--- src/rtl/csi_rx_pkg.sv ---
// Shared state encodings and default timing constants for the CSI-2 receive link controller.
package csi_rx_pkg;

  typedef enum logic [2:0] {
    ST_OFF     = 3'd0,
    ST_STARTUP = 3'd1,
    ST_WAIT_LP = 3'd2,
    ST_ARMED   = 3'd3,
    ST_ACTIVE  = 3'd4,
    ST_RECOVER = 3'd5
  } link_state_t;

  localparam int DEF_LANES          = 2;
  localparam int DEF_STARTUP_CYCLES = 1024;
  localparam int DEF_LP_MIN         = 16;
  localparam int DEF_SYNC_TIMEOUT   = 65535;
  localparam int DEF_SKEW_MAX       = 4;
  localparam int DEF_RECOVER_CYCLES = 8;

  function automatic int max2(input int a, input int b);
    return (a > b) ? a : b;
  endfunction

endpackage

--- src/rtl/csi_rx_timer.sv ---
// Loadable down-counter that parks at zero; expired is high while the count is zero.
module csi_rx_timer #(
  parameter int WIDTH = 8
) (
  input  logic             clock,
  input  logic             areset_n,
  input  logic             load,
  input  logic [WIDTH-1:0] value,
  output logic             expired
);

  logic [WIDTH-1:0] count;

  always_ff @(posedge clock or negedge areset_n) begin
    if (!areset_n) begin
      count <= '0;
    end else if (load) begin
      count <= value;
    end else if (count != '0) begin
      count <= count - 1'b1;
    end
  end

  assign expired = (count == '0);

endmodule

--- src/rtl/csi_rx_link_ctrl.sv ---
// Link bring-up, watchdog and recovery sequencer for a CSI-2 receive datapath.
module csi_rx_link_ctrl
  import csi_rx_pkg::*;
#(
  parameter int LANES          = DEF_LANES,
  parameter int STARTUP_CYCLES = DEF_STARTUP_CYCLES,
  parameter int LP_MIN         = DEF_LP_MIN,
  parameter int SYNC_TIMEOUT   = DEF_SYNC_TIMEOUT,
  parameter int SKEW_MAX       = DEF_SKEW_MAX,
  parameter int RECOVER_CYCLES = DEF_RECOVER_CYCLES
) (
  input  logic             clock,
  input  logic             areset_n,
  input  logic             enable,
  input  logic             lp_detect,
  input  logic [LANES-1:0] aligned_valid,
  input  logic             wait_for_sync,
  input  logic             packet_done,
  input  logic             vsync,
  output logic             dp_reset,
  output logic             dp_enable,
  output logic             link_up,
  output logic [2:0]       state,
  output logic [15:0]      resync_count,
  output logic [15:0]      frame_count
);

  localparam int CYC_W = $clog2(max2(STARTUP_CYCLES, RECOVER_CYCLES) + 1);
  localparam int WD_W  = $clog2(SYNC_TIMEOUT + 1);
  localparam int LP_W  = $clog2(LP_MIN + 1);
  localparam int SK_W  = $clog2(SKEW_MAX + 1);

  // Timers hold N-1 so that a state lasts exactly N cycles including its entry cycle.
  localparam logic [CYC_W-1:0] CYC_STARTUP = CYC_W'(STARTUP_CYCLES - 1);
  localparam logic [CYC_W-1:0] CYC_RECOVER = CYC_W'(RECOVER_CYCLES - 1);
  localparam logic [WD_W-1:0]  WD_RELOAD   = WD_W'(SYNC_TIMEOUT - 1);
  localparam logic [LP_W-1:0]  LP_LAST     = LP_W'(LP_MIN - 1);
  localparam logic [SK_W-1:0]  SKEW_LAST   = SK_W'(SKEW_MAX - 1);

  link_state_t      state_q, state_d;
  logic [LP_W-1:0]  lp_cnt;
  logic [SK_W-1:0]  skew_cnt;
  logic             cyc_load, cyc_expired;
  logic [CYC_W-1:0] cyc_value;
  logic             wd_load, wd_expired;
  logic             skewed, go_recover;

  assign skewed = !wait_for_sync && (aligned_valid != '0) && (aligned_valid != '1);

  csi_rx_timer #(.WIDTH(CYC_W)) u_cycle_timer (
    .clock    (clock),
    .areset_n (areset_n),
    .load     (cyc_load),
    .value    (cyc_value),
    .expired  (cyc_expired)
  );

  csi_rx_timer #(.WIDTH(WD_W)) u_watchdog (
    .clock    (clock),
    .areset_n (areset_n),
    .load     (wd_load),
    .value    (WD_RELOAD),
    .expired  (wd_expired)
  );

  always_comb begin
    state_d    = state_q;
    cyc_load   = 1'b0;
    cyc_value  = CYC_STARTUP;
    wd_load    = 1'b0;
    go_recover = 1'b0;
    if (!enable) begin
      state_d = ST_OFF;
    end else begin
      case (state_q)
        ST_OFF: begin
          state_d  = ST_STARTUP;
          cyc_load = 1'b1;
        end
        ST_STARTUP: if (cyc_expired) state_d = ST_WAIT_LP;
        ST_WAIT_LP: begin
          if (lp_detect && lp_cnt == LP_LAST) begin
            state_d = ST_ARMED;
            wd_load = 1'b1;
          end
        end
        ST_ARMED: begin
          if (packet_done) begin
            state_d = ST_ACTIVE;
            wd_load = 1'b1;
          end else if (wd_expired) begin
            go_recover = 1'b1;
          end
        end
        // Skew loss beats a keep-alive; a keep-alive beats a coincident watchdog expiry.
        ST_ACTIVE: begin
          if (skewed && skew_cnt == SKEW_LAST) go_recover = 1'b1;
          else if (packet_done)                wd_load    = 1'b1;
          else if (wd_expired)                 go_recover = 1'b1;
        end
        ST_RECOVER: if (cyc_expired) state_d = ST_WAIT_LP;
        default: state_d = ST_OFF;
      endcase
      if (go_recover) begin
        state_d   = ST_RECOVER;
        cyc_load  = 1'b1;
        cyc_value = CYC_RECOVER;
      end
    end
  end

  always_ff @(posedge clock or negedge areset_n) begin
    if (!areset_n) begin
      lp_cnt   <= '0;
      skew_cnt <= '0;
    end else begin
      lp_cnt   <= (state_q == ST_WAIT_LP && state_d == ST_WAIT_LP && lp_detect)
                  ? lp_cnt + 1'b1 : '0;
      skew_cnt <= (state_q == ST_ACTIVE && state_d == ST_ACTIVE && skewed)
                  ? skew_cnt + 1'b1 : '0;
    end
  end

  // Outputs are registered from the next state so they always match the state register.
  always_ff @(posedge clock or negedge areset_n) begin
    if (!areset_n) begin
      state_q      <= ST_OFF;
      dp_reset     <= 1'b1;
      dp_enable    <= 1'b0;
      link_up      <= 1'b0;
      resync_count <= '0;
      frame_count  <= '0;
    end else begin
      state_q   <= state_d;
      dp_reset  <= (state_d == ST_OFF) || (state_d == ST_STARTUP) || (state_d == ST_RECOVER);
      dp_enable <= (state_d == ST_ARMED) || (state_d == ST_ACTIVE);
      link_up   <= (state_d == ST_ACTIVE);
      if (state_d == ST_RECOVER && state_q != ST_RECOVER && resync_count != 16'hFFFF)
        resync_count <= resync_count + 16'd1;
      if (state_q == ST_OFF && state_d == ST_STARTUP)
        frame_count <= '0;
      else if (state_q == ST_ACTIVE && vsync)
        frame_count <= frame_count + 16'd1;
    end
  end

  assign state = state_q;

endmodule

--- config.mk ---
export PLATFORM = asap7
export DESIGN_NAME = csi_rx_link_ctrl
export DESIGN_NICKNAME = d
export VERILOG_FILES = /design/src/rtl/csi_rx_pkg.sv /design/src/rtl/csi_rx_timer.sv /design/src/rtl/csi_rx_link_ctrl.sv
export SDC_FILE = /design/constraint.sdc
export NUM_CORES = 1
export LEC_CHECK = 0
export ABC_CLOCK_PERIOD_IN_PS = 620
export BUFFER_PORTS_ARGS = -buffer_cell BUFx2_ASAP7_75t_R
export CORE_MARGIN = 3
export CORE_UTILIZATION = 48
export CORNER = WC
export CTS_CLUSTER_DIAMETER = 50
export DETAILED_ROUTE_END_ITERATION = 12
export PLACE_DENSITY = 0.71
export SLEW_MARGIN = 20
export SYNTH_ARGS = -nofsm -noshare
export SYNTH_HDL_FRONTEND = slang
export SYNTH_SLANG_ARGS = --single-unit
export TNS_END_PERCENT = 10
--- constraint.sdc ---
# times in ps, capacitances in fF
create_clock -name clock -period 620 [get_ports clock]
set_input_delay 31 -clock clock [delete_from_list [all_inputs] [get_ports clock]]
set_output_delay 31 -clock clock [all_outputs]
set_load 1 [all_outputs]
---- Word level (Yosys, flattened, before mapping) ----
Index checks and enable logic that the tools add are counted.
storage, ports and cells
  input port bits ......................... 9
  logic and storage cells ................. 87
  latch bits .............................. 0
  output and inout port bits .............. 38
  memories ................................ 0
  bits in registers ....................... 73
  memory bits (writable) .................. 0
  memory bits (read-only) ................. 0
operators by class
  divide/modulo/power cells ............... 0
  order comparisons ....................... 0
  $mul .................................... 0
  bitwise gates (word level) .............. 0
  equal/unequal tests ..................... 15
  $add $sub $neg .......................... 6
  reduce and logical (&&, ||, !) cells .... 27
  shifts and indexed selects .............. 0
  muxes and demuxes ....................... 29
operator list
  kind                                                                  count
  16-bit two-way mux                                                    4
  11-bit two-way mux                                                    3
  16-bit by 1-bit adder with 16-bit output, second input constant       2
  3-bit two-way mux                                                     6
  16-bit logical NOT                                                    1
  16-bit inequality test, second input constant                         1
  16-bit nonzero test                                                   1
  16-bit by 1-bit subtractor with 16-bit output, second input constant  1
  3-bit by 2-bit == test with 1-bit output, second input constant       5
  3-bit one-hot mux with 5 select lines                                 1
  3-bit == test, second input constant                                  4
  1-bit logical AND                                                     12
  11-bit logical NOT                                                    1
  1-bit two-way mux                                                     11
  11-bit nonzero test                                                   1
  11-bit by 1-bit subtractor with 11-bit output, second input constant  1
  10-bit two-way mux                                                    1
  2-bit nonzero test                                                    4
  3-bit by 1-bit == test with 1-bit output, second input constant       2
  3-bit logical NOT                                                     2
  5-bit by 1-bit adder with 5-bit output, second input constant         1
  5-bit by 4-bit == test with 1-bit output, second input constant       1
  5-bit two-way mux                                                     1
  3-bit by 1-bit adder with 3-bit output, second input constant         1
  7 further kinds                                                       9

---- Depth between registers and ports, before layout ----
Gate-level depths: netlist (run 1).
  depth in word-level cells ............... 13
  mapped depth ............................ 8
  depth with buffers taken out ............ 7

---- By module ----
From an unflattened synthesis (run 1), not the netlist that was laid out.
second synthesis, totals
  cells, all modules ...................... 390
  area total of the unflattened synthesis .. 59.588 um^2
by module, submodules not included
  module                         sequential area each (um^2)  area each (um^2)  cells each  instances
  csi_rx_link_ctrl               17.438                       36.377            254         1
  csi_rx_timer at u_watchdog     6.065                        13.836            80          1
  csi_rx_timer at u_cycle_timer  4.170                        9.375             56          1

---- Least setup slack after synthesis (run 1) ----
OpenSTA, ideal clock, no wires.
  kind .................................... flip-flop to flip-flop
  from .................................... register lp_cnt[0]
  to ...................................... register dp_reset
  stages on the path, launching flop included .. 7
  clock period less this slack ............ 480.5 ps
  data arrival time ....................... 446.5 ps
  data required time ...................... 586.1 ps
  path slack .............................. 139.5 ps
  library setup time ...................... 33.9 ps
  buffers on the path ..................... 0
  cells stage by stage .................... DFFASRHQNx1 OR4x1 OR5x1 OA211x2 OA211x2 NAND2x2 AND2x2
on the way
  longest elaborated chain between the ends .. 9
  elaborated cells on any way between the ends .. 11
  those cells by class .................... eq/ne: 3; mux: 4; reduce/logical: 4
RTL lines
  what                                                                                  RTL line                 source
  start, declared                                                                       csi_rx_link_ctrl.sv:41   logic [LP_W-1:0] lp_cnt;
  start signal, assigned                                                                csi_rx_link_ctrl.sv:117  lp_cnt <= (state_q == ST_WAIT_LP && state_d == ST_WAIT_LP && lp_detect)
  5-bit by 4-bit == test with 1-bit output *                                            csi_rx_link_ctrl.sv:82   if (lp_detect && lp_cnt == LP_LAST) begin
  1-bit logical AND *                                                                   csi_rx_link_ctrl.sv:82
  3-bit two-way mux *                                                                   csi_rx_link_ctrl.sv:82
  3-bit one-hot mux with 5 select lines *                                               csi_rx_link_ctrl.sv:75   case (state_q)
  3-bit two-way mux *                                                                   csi_rx_link_ctrl.sv:104  if (go_recover) begin
  3-bit two-way mux *                                                                   csi_rx_link_ctrl.sv:72   if (!enable) begin
  3-bit by 1-bit == test with 1-bit output / 3-bit logical NOT (equally long branches)  csi_rx_link_ctrl.sv:135  dp_reset <= (state_d == ST_OFF) || (state_d == ST_STARTUP) || (state_d == ST_RECOVER);
  1-bit logical OR                                                                      csi_rx_link_ctrl.sv:135
  1-bit logical OR *                                                                    csi_rx_link_ctrl.sv:135
  end signal, assigned                                                                  csi_rx_link_ctrl.sv:135
  end, declared                                                                         csi_rx_link_ctrl.sv:20   output logic dp_reset,
Mark *: on every way between the ends. The rest lies on a longest branch, timed or not.
A chain may end at the register's enable or synchronous reset.

---- Final worst setup path (run 1) ----
  from .................................... register state_q[0] (netlist: state[0])
  to ...................................... register resync_count[3]
on the way
  longest elaborated chain between the ends .. 8
  elaborated cells on any way between the ends .. 19
  those cells by class .................... eq/ne: 7; mux: 8; reduce/logical: 4
RTL lines
  what                                                                                                 RTL line                                        source
  start, declared                                                                                      csi_rx_link_ctrl.sv:40                          link_state_t state_q, state_d;
  start signal, assigned                                                                               csi_rx_link_ctrl.sv:134                         state_q <= state_d;
  3-bit == test, or another cell as far along                                                          csi_rx_link_ctrl.sv:75
  2-bit OR reduction (no source line) / 1-bit one-hot mux with 2 select lines (equally long branches)  -
  3-bit one-hot mux with 5 select lines / 1-bit two-way mux (equally long branches)                    csi_rx_link_ctrl.sv:75, csi_rx_link_ctrl.sv:72
  3-bit two-way mux                                                                                    csi_rx_link_ctrl.sv:104
  3-bit two-way mux                                                                                    csi_rx_link_ctrl.sv:72
  3-bit == test                                                                                        csi_rx_link_ctrl.sv:138                         if (state_d == ST_RECOVER && state_q != ST_RECOVER && resync_count != 16'hFFFF)
  1-bit logical AND * (2 in series)                                                                    csi_rx_link_ctrl.sv:138
  end signal, assigned                                                                                 csi_rx_link_ctrl.sv:139                         resync_count <= resync_count + 16'd1;
  end, declared                                                                                        csi_rx_link_ctrl.sv:24                          output logic [15:0] resync_count,
Mark *: on every way between the ends. The rest lies on a longest branch, timed or not. The select of a mux whose other input is x is not followed.

==> results.yml, run 1 <==
grt:
  grt_use_m3_pct: 8.977
  grt_usage_pct: 4.504
  grt_max_degree: 38
  m4_usage_pct: 2.054
  busiest_layer: "M2"
  grt_pass1_wl_um: 1694
  grt_overflow: 0
  grt_pass1_vias: 3546
  gr-usage-m2_pct: 9.532
clocking:
  clk-insertion-delay-late_ps: 91
  cts_setup_buffers: 0
  cts_tree: "built"
  cts_buffer_depth: 2
  cts_buffers: 9
  clock-sinks: 73
  htreeDepth: 3
  clk_pin_slew_worst_paths_ps: 36
  cts-root-buf: "BUFx4"
logic_synthesis:
  synthCells: 378
  synthDistinctLibCells: 34
  synth-seq-cells: 73
  synth_xor_area_share_pct: 11.96
  yosys_warnings: 1
  synthFlopType: "DFFASRHQNx1"
  synth_compound_gate_area_share_pct: 6.886
  yosysTopAreaCell: "DFFASRHQNx1"
  synthAdderAreaFrac_pct: 0
  yosys.area_share.simple_pct: 27.24
  async_reset_ff_share_pct: 100.0
  synth.yosys.seq_area_share_pct: 48.41
  postSynthAreaPerCell_sq_um: 0.1512
  netlist_area_sq_um: 57.17
  synth_comb_area_leader: "simple AND/OR/NAND/NOR gates"
  synth_top_cell_area_share_pct: 48.41
  ys_top_cells_by_area: "DFFASRHQNx1 48%, XNOR2x2 7.3%, OR3x1 5.0%"
setup_path:
  cp_cell_sequence: "NAND2x1, OR2x2, AND2x2, OA33x2, OR5x1, XNOR2x2"
  slowest_stage: "DFFASRHQNx1"
  timing.rr.start: "state[0]"
  path_class: "reg -> reg"
  path_max_fanout: 21
  critPathRequiredTime_ps: 683
  critical_path.max_stage_delay_ps: 134
  endpoint_kind: "flip-flop"
  cp-start-kind: "flip-flop"
  critPathLaunch: "state[0]"
  cp.arrival_ps: 613
power_and_ir_drop:
  p_leak_nw: 706.4
  totalPowerFinal_w: 0.0002311
  peakVddDrop_v: 0.001818
  power_density_nw_per_um2: 3383
routing:
  wirelength_um: 1053
  postRouteAntennaNets: 0
  wl_per_cell_um: 1.776
  viasPerCell: 6.406
  first_pass_iters: 4
  drc: 0
  drtIter0Drc: 119
  vias: 3799
floorplan:
  die_width_um: 16.91
  dieArea_sq_um: 286.1
  die_h_um: 16.91
  start_util_pct: 50.02
  ios: 47
  core_sq_um: 114.3
  rows: 39
timing:
  tightest_slew_ps: 166.9
  max_freq_mhz: 1818
  finalCriticalPeriod_ps: 549.9
  setup_viol: 0
  finalHoldViolations: 0
  skew_ps: 5.841
  fin_crit_sh_pct: 88.70
  fin_tns_setup_ps: 0
  hold_ws_ps: 6.418
  setup_slack_ps: 70.08
  relSlewSlack_pct: 47.86
  drv_slew: 0
  grt_setup_unrepaired: "false"
placed_design:
  hpwl_um: 799.5
  routabilityCongestion: 0.5754
  dpl_worst_slack_ps: 79.19
  postPlaceCellArea_sq_um: 65.33
  port_buffers: 46
finish:
  finalInstanceArea_sq_um: 68.29
  fillers: 633
  final_nets: 519
  layout_common_cells: "73 x DFFASRHQNx1, 73 x TIEHIx1, 56 x BUFx2"
  syn2layout_area_growth_pct: 19.46
  layout-drive-gt1-share_pct: 30.87
  antenna_cells: 0
hold_path:
  min_path_type: "in -> async"
status:
  status: "completed"
run:
  maxCapViolations: 0
-- path summary, 6_finish.rpt --
check | endpoint | slack, ps | depth (start not counted)
worst max-delay path | resync_count[3] | 70 | 6
worst min-delay path | dp_reset | 6 | 5
worst max register to register | resync_count[3] | 70 | 6
worst min register to register | resync_count[15] | 87 | 1
max in group asynchronous | resync_count[10] | 470 | 7
min in group clock | skew_cnt[1] | 10 | 4
-- stage by stage --
step | util (%) | std cells
final | 59.75 | 593
after CTS | 59.40 | 591
after global placement | 57.16 | 567
after global routing | 59.75 | 593
after detailed placement | 57.16 | 567
after floorplan | - | 450
-- report_power, final --
group | switching (W) | internal, W | leakage (nW)
Clock | 0.0000377 | 0.0000431 | 35.0
Sequential | 0.0000128 | 0.0000954 | 166
Combinational | 0.0000178 | 0.0000236 | 505
Total | 0.0000683 | 0.000162 | 706
-- logic make-up (layout without fill, tap and decap cells) --
family | after synthesis | after routing
buf+inv | 60 | 125
other cells | 1 | 73
compound gates | 38 | 38
flops | 73 | 73
simple gates | 164 | 164
xor+xnor | 42 | 42
-- sequential cells by signal, indices dropped and copies added, names as in the netlist --
name / cells
skew_cnt: 3
frame_count: 16
lp_cnt: 5
dp_enable: 1
u_cycle_timer.count: 11
dp_reset: 1
resync_count: 16
link_up: 1
u_watchdog.count: 16
state: 3
-- what timing repair did --
| action | CTS | global route |
|---|---|---|
| hold buffers | 8 | 0 |
| resized for setup | 0 | 0 |
| hold endpoints to repair | 44 | 0 |
-- layer usage --
metal / routed length (um) / up-vias
M1: - / 1441
M2: 386 / 2114
M3: 522 / 203
M4: 116 / 41
M5: 28 / 0
M6: 0 / 0
M7: 0 / -
-- worst max-delay path: cells and delay by family (launching register included) --
kind | cells | cell delay, ps
simple gates | 4 | 230
flops | 1 | 134
compound gates | 1 | 104
xor+xnor | 1 | 46
-- cells in the mapped netlist, drive strengths merged (11+ instances only) --
master / number
AO21: 18
DFFASRHQN: 73
AND2: 19
OR3: 33
AND4: 14
OR2: 11
AND3: 29
XNOR2: 33
OR4: 13
NAND2: 29
INV: 50
-- area by class of cell --
type                    instances  area [sq um]  area share (%)
tie cells                      73         3.193           4.675
inverters                      50         2.245           3.288
clock inverters                 2        0.1895          0.2775
repair buffers                 59         4.593           6.725
well taps                      78         2.274           3.330
flip-flops and latches         73         27.67           40.52
clock buffers                  14         1.779           2.605
multi-input cells             244         26.35           38.58
(Power assumes the default switching activity.)
==> run 2: changes to the inputs <==
--- a/config.mk
+++ b/config.mk
@@ -10,6 +10,7 @@
 export CORE_MARGIN = 3
 export CORE_UTILIZATION = 48
 export CORNER = WC
+export CTS_BUF_LIST = BUFx2_ASAP7_75t_R
 export CTS_CLUSTER_DIAMETER = 50
 export DETAILED_ROUTE_END_ITERATION = 12
 export PLACE_DENSITY = 0.71
==> run 2 against run 1 <==
Cell count increased by 0.17%. Flip-flop and latch count unchanged. Count of clock-buffer cells in the layout decreased by 4. Worst setup slack got worse by 4.9 ps. Via count increased by 0.26%. Sequential share of layout area increased by 0.45 points. Largest power group unchanged.
==> results.yml, run 2 (synthesized netlist as in run 1, its figures left out) <==
setup_path:
  r2r_slack_ps: 65
  timing.rr.start: "state[0]"
  cp-start-kind: "flip-flop"
  path_class: "reg -> reg"
  timing.rr.end: "resync_count[3]"
  critPathLaunch: "state[0]"
  endpoint_kind: "flip-flop"
  crit_end: "resync_count[3]"
  cp.arrival_ps: 625
  worstRegToRegCells: 6
  path_max_fanout: 21
  critPathRequiredTime_ps: 691
floorplan:
  dieArea_sq_um: 286.1
  rows: 39
  start_util_pct: 50.02
  die_width_um: 16.91
  core_sq_um: 114.3
  ios: 47
  die_h_um: 16.91
grt:
  grt_max_degree: 38
  grt_pass1_wl_um: 1692
  grt_overflow: 0
  grt_usage_pct: 4.501
  grt_pass1_vias: 3521
routing:
  dr_wl_m4_um: 117
  wirelength_um: 1057
  drc: 0
  wl_per_cell_um: 1.779
  drt-m2-wl_um: 385
  top_layer: "M5"
  wl_m3_um: 533
  drtIter0Drc: 105
  first_pass_iters: 4
  viasPerCell: 6.412
  vias: 3809
  postRouteAntennaNets: 0
placed_design:
  port_buffers: 46
  routabilityCongestion: 0.5754
  dpl_worst_slack_ps: 79.19
  hpwl_um: 799.5
clocking:
  cts_buffers: 9
  clock-sinks: 73
  cts_tree: "built"
  cts-root-buf: "BUFx2"
  clk-insertion-delay-late_ps: 100
  clk_pin_slew_worst_paths_ps: 58
  cts_buffer_depth: 2
  htreeDepth: 3
finish:
  layout-drive-gt1-share_pct: 31.01
  antenna_cells: 0
  layout_common_cells: "73 x DFFASRHQNx1, 73 x TIEHIx1, 66 x BUFx2"
  fillers: 635
  syn2layout_area_growth_pct: 18.16
  largestRegisters: "frame_count x16, resync_count x16, u_watchdog.count x16"
  final_nets: 520
timing:
  finalCriticalPeriod_ps: 554.8
  setup_slack_ps: 65.15
  tightest_slew_ps: 166.8
  skew_ps: 10.64
  fin_tns_setup_ps: 0
  fin_crit_sh_pct: 89.49
  grt_setup_unrepaired: "false"
  drv_slew: 0
  max_freq_mhz: 1802
  relSlewSlack_pct: 47.86
  finalHoldViolations: 0
  setup_viol: 0
hold_path:
  min_path_type: "in -> async"
power_and_ir_drop:
  power_density_nw_per_um2: 3019
  peakVddDrop_v: 0.001732
  p_leak_nw: 687.8
run:
  maxCapViolations: 0
status:
  status: "completed"
==> run 2: critical path: stages, from the launching register on <==
cell         delay [ps]
DFFASRHQNx1         140
NAND2x1              51
OR2x2                58
AND2x2               35
OA33x2              104
OR5x1                86
XNOR2x2              46
==> run 2: worst min-delay path by stage <==
stage | slack (ps) | to | start
2_1_floorplan | -12 | dp_reset | areset_n
3_3_place_gp | 68 | lp_cnt[2] | areset_n
3_5_place_dp | 66 | dp_enable | areset_n
4_1_cts | 7 | skew_cnt[1] | aligned_valid[1]
5_1_grt | -0.3 | lp_cnt[2] | areset_n
6_report | 8 | lp_cnt[2] | areset_n
==> run 2: cell type report <==
type	count	area (sq um)	area share, %
tap	78	2.274	3.367
clock buffer	10	0.7290	1.079
tie	73	3.193	4.727
clock inverter	6	0.4228	0.6259
multi-input combinational	244	26.35	39.00
inverter	50	2.245	3.324
timing repair buffer	60	4.666	6.907
sequential	73	27.67	40.97
==> run 2: metal layers <==
layer  track usage [%]  up-vias
M1                   -     1443
M2               9.567     2124
M3               8.998      206
M4               2.424       36
M5              0.9039        0
M6                   0        0
M7                   0        -
==> run 2: repair_timing <==
| action | in CTS | in global routing |
|---|---|---|
| hold endpoints to repair | 49 | 7 |
| hold buffers | 7 | 2 |
| setup buffers | 0 | 0 |
| gates resized for setup | 0 | 0 |
==> run 2: where the power goes <==
group          leakage (nW)  switching [W]  internal [W]
clock                  15.4      0.0000383     0.0000155
combinational           506      0.0000178     0.0000236
sequential              166      0.0000129     0.0000950
==> run 2: through the flow <==
step	total power (W)	instances	area (sq um)	util (%)	hold WS (ps)
finish	0.0002039	594	67.55	59.10	8.091
global route	0.0002129	594	67.55	59.10	-0.3111
CTS	0.0002045	590	67.00	58.62	6.759
detailed placement	0.0001513	567	65.33	57.16	66.28
global placement	0.0001507	567	65.33	57.16	67.58
floorplan	0.0001421	450	60.32	-	-11.84
==> run 3: changes to the inputs <==
--- a/config.mk
+++ b/config.mk
@@ -7,14 +7,13 @@
 export LEC_CHECK = 0
 export ABC_CLOCK_PERIOD_IN_PS = 620
 export BUFFER_PORTS_ARGS = -buffer_cell BUFx2_ASAP7_75t_R
-export CORE_MARGIN = 3
 export CORE_UTILIZATION = 48
 export CORNER = WC
 export CTS_BUF_LIST = BUFx2_ASAP7_75t_R
 export CTS_CLUSTER_DIAMETER = 50
 export DETAILED_ROUTE_END_ITERATION = 12
 export PLACE_DENSITY = 0.71
-export SLEW_MARGIN = 20
+export SLEW_MARGIN = 40
 export SYNTH_ARGS = -nofsm -noshare
 export SYNTH_HDL_FRONTEND = slang
 export SYNTH_SLANG_ARGS = --single-unit
==> run 3 against run 2 <==
Clock power shrank 1%. Register-to-register slack is essentially flat. Combinational power shrank 1%. Non-clock buffer count shrank 2. Count of clock-buffer cells in the layout shrank 1. Flip-flop and latch count is the same. Fmax grew 0.10%. Sequential share of layout area grew 0.17 points. Final area shrank 0.41%. Global-route usage grew 2.8 points. Via count shrank 0.13%. Highest routed layer unchanged.
==> results.yml, run 3 (synthesized netlist as in run 1, its figures left out) <==
status:
  status: "completed"
setup_path:
  critPathRequiredTime_ps: 692
  endpoint_kind: "flip-flop"
  path_class: "reg -> reg"
  path_max_fanout: 21
  cp-start-kind: "flip-flop"
  cp.arrival_ps: 626
finish:
  final_nets: 518
  syn2layout_area_growth_pct: 17.67
  largestRegisters: "frame_count x16, resync_count x16, u_watchdog.count x16"
  antenna_cells: 0
  layout-drive-gt1-share_pct: 30.74
  finalInstanceArea_sq_um: 67.27
  layout_common_cells: "73 x DFFASRHQNx1, 73 x TIEHIx1, 65 x BUFx2"
clocking:
  cts_buffers: 9
  clock-sinks: 73
  cts-root-buf: "BUFx2"
  clk-insertion-delay-late_ps: 99
  cts_buffer_depth: 2
  ctsHoldBuffers: 9
  cts_tree: "built"
  clk_pin_slew_worst_paths_ps: 58
  htreeDepth: 3
  cts_setup_buffers: 0
routing:
  vias: 3804
  wirelength_um: 967
  viasPerCell: 6.404
  postRouteAntennaNets: 0
  drc: 0
  wl_per_cell_um: 1.628
  first_pass_iters: 3
  drtIter0Drc: 106
timing:
  max_freq_mhz: 1804
  grt_setup_unrepaired: "false"
  tightest_slew_ps: 148.6
  fin_tns_setup_ps: 0
  setup_viol: 0
  finalHoldViolations: 0
  finalCriticalPeriod_ps: 554.3
  fin_crit_sh_pct: 89.40
  drv_slew: 0
  skew_ps: 10.19
  relSlewSlack_pct: 53.57
grt:
  grt_max_degree: 50
  grt_pass1_vias: 3530
  grt_overflow: 0
  grt_usage_pct: 7.303
  grt_pass1_wl_um: 1594
power_and_ir_drop:
  internal_power_w: 0.0001328
  combPwrFrac_pct: 20.5
  power_density_nw_per_um2: 3009
  swShare_pct: 34.04
  p_seq_share_pct: 53.2
  peakVddDrop_v: 0.001814
  p_switching_w: 0.00006890
  pwr-share-clk_pct: 26.3
  p_leak_nw: 680.8
run:
  maxCapViolations: 0
placed_design:
  hpwl_um: 697.5
  postPlaceCellArea_sq_um: 65.39
  port_buffers: 46
  routabilityCongestion: 0.5550
floorplan:
  dieArea_sq_um: 166.7
  ios: 47
  start_util_pct: 48.77
  rows: 40
  die_h_um: 12.91
  die_width_um: 12.91
  core_sq_um: 117.2
hold_path:
  min_path_type: "in -> reg"
## run 3: changes by cell type in the layout (fill, tap and decap cells not counted), sizes merged
cell,before,now
BUF,70,67
INV,56,57
## run 3: routing by layer
| metal | GRT usage (%) | wire length (um) | share of wire, % |
|---|---|---|---|
| M7 | 0 | 0 | 0 |
| M4 | 1.972 | 79 | 8.2 |
| M5 | 3.130 | 41 | 4.2 |
| M6 | 0 | 0 | 0 |
| M2 | 17.21 | 377 | 39 |
| M3 | 13.86 | 469 | 49 |
## run 3: path summary, 6_finish.rpt
check / to / slack [ps] / startpoint / depth (start not counted)
worst max-delay path: resync_count[3] / 66 / u_watchdog.count[1] / 6
min in group asynchronous: dp_reset / 9 / areset_n / 5
worst min-delay path: u_watchdog.count[12] / 7 / enable / 3
worst min register to register: resync_count[15] / 89 / resync_count[15] / 1
max in group asynchronous: u_cycle_timer.count[9] / 518 / areset_n / 5
worst max register to register: resync_count[3] / 66 / u_watchdog.count[1] / 6
## run 3: critical path, stage by stage, from the launching register on
cell         delay (ps)
DFFASRHQNx1         113
AND4x1               62
AND5x2               73
NAND3x2              31
OA33x2              108
OR5x1                86
XNOR2x2              46
## run 3: power groups by stage
stage / clock [W] / sequential, W / combinational, W
2_1_floorplan: 0 / 0.000108 / 0.0000338
6_report: 0.0000532 / 0.000108 / 0.0000415
3_3_place_gp: 0 / 0.000110 / 0.0000402
5_1_grt: 0.0000575 / 0.000109 / 0.0000438
3_5_place_dp: 0 / 0.000110 / 0.0000405
4_1_cts: 0.0000540 / 0.000108 / 0.0000417
## run 3: per-stage QoR
step / power, W / utilization (%) / worst slack, ps / std cells / hold WS (ps)
after floorplan: 0.0001421 / - / 139.5 / 450 / -11.84
after global placement: 0.0001504 / 55.77 / 86.03 / 569 / 85.71
after detailed placement: 0.0001510 / 55.78 / 78.26 / 569 / 80.61
after CTS: 0.0002036 / 57.39 / 69.80 / 594 / 4.642
after global routing: 0.0002103 / 57.39 / 57.89 / 594 / 2.455
final: 0.0002024 / 57.39 / 65.73 / 594 / 7.386
## run 3: cell type report
cell class                 instances  area (sq um)
inverter                          50         2.245
tap                               80         2.333
clock inverter                     7        0.4666
multi-input combinational        244         26.35
sequential                        73         27.67
tie                               73         3.193
fill                             642         49.95
timing repair buffer              58         4.359
clock buffer                       9        0.6561
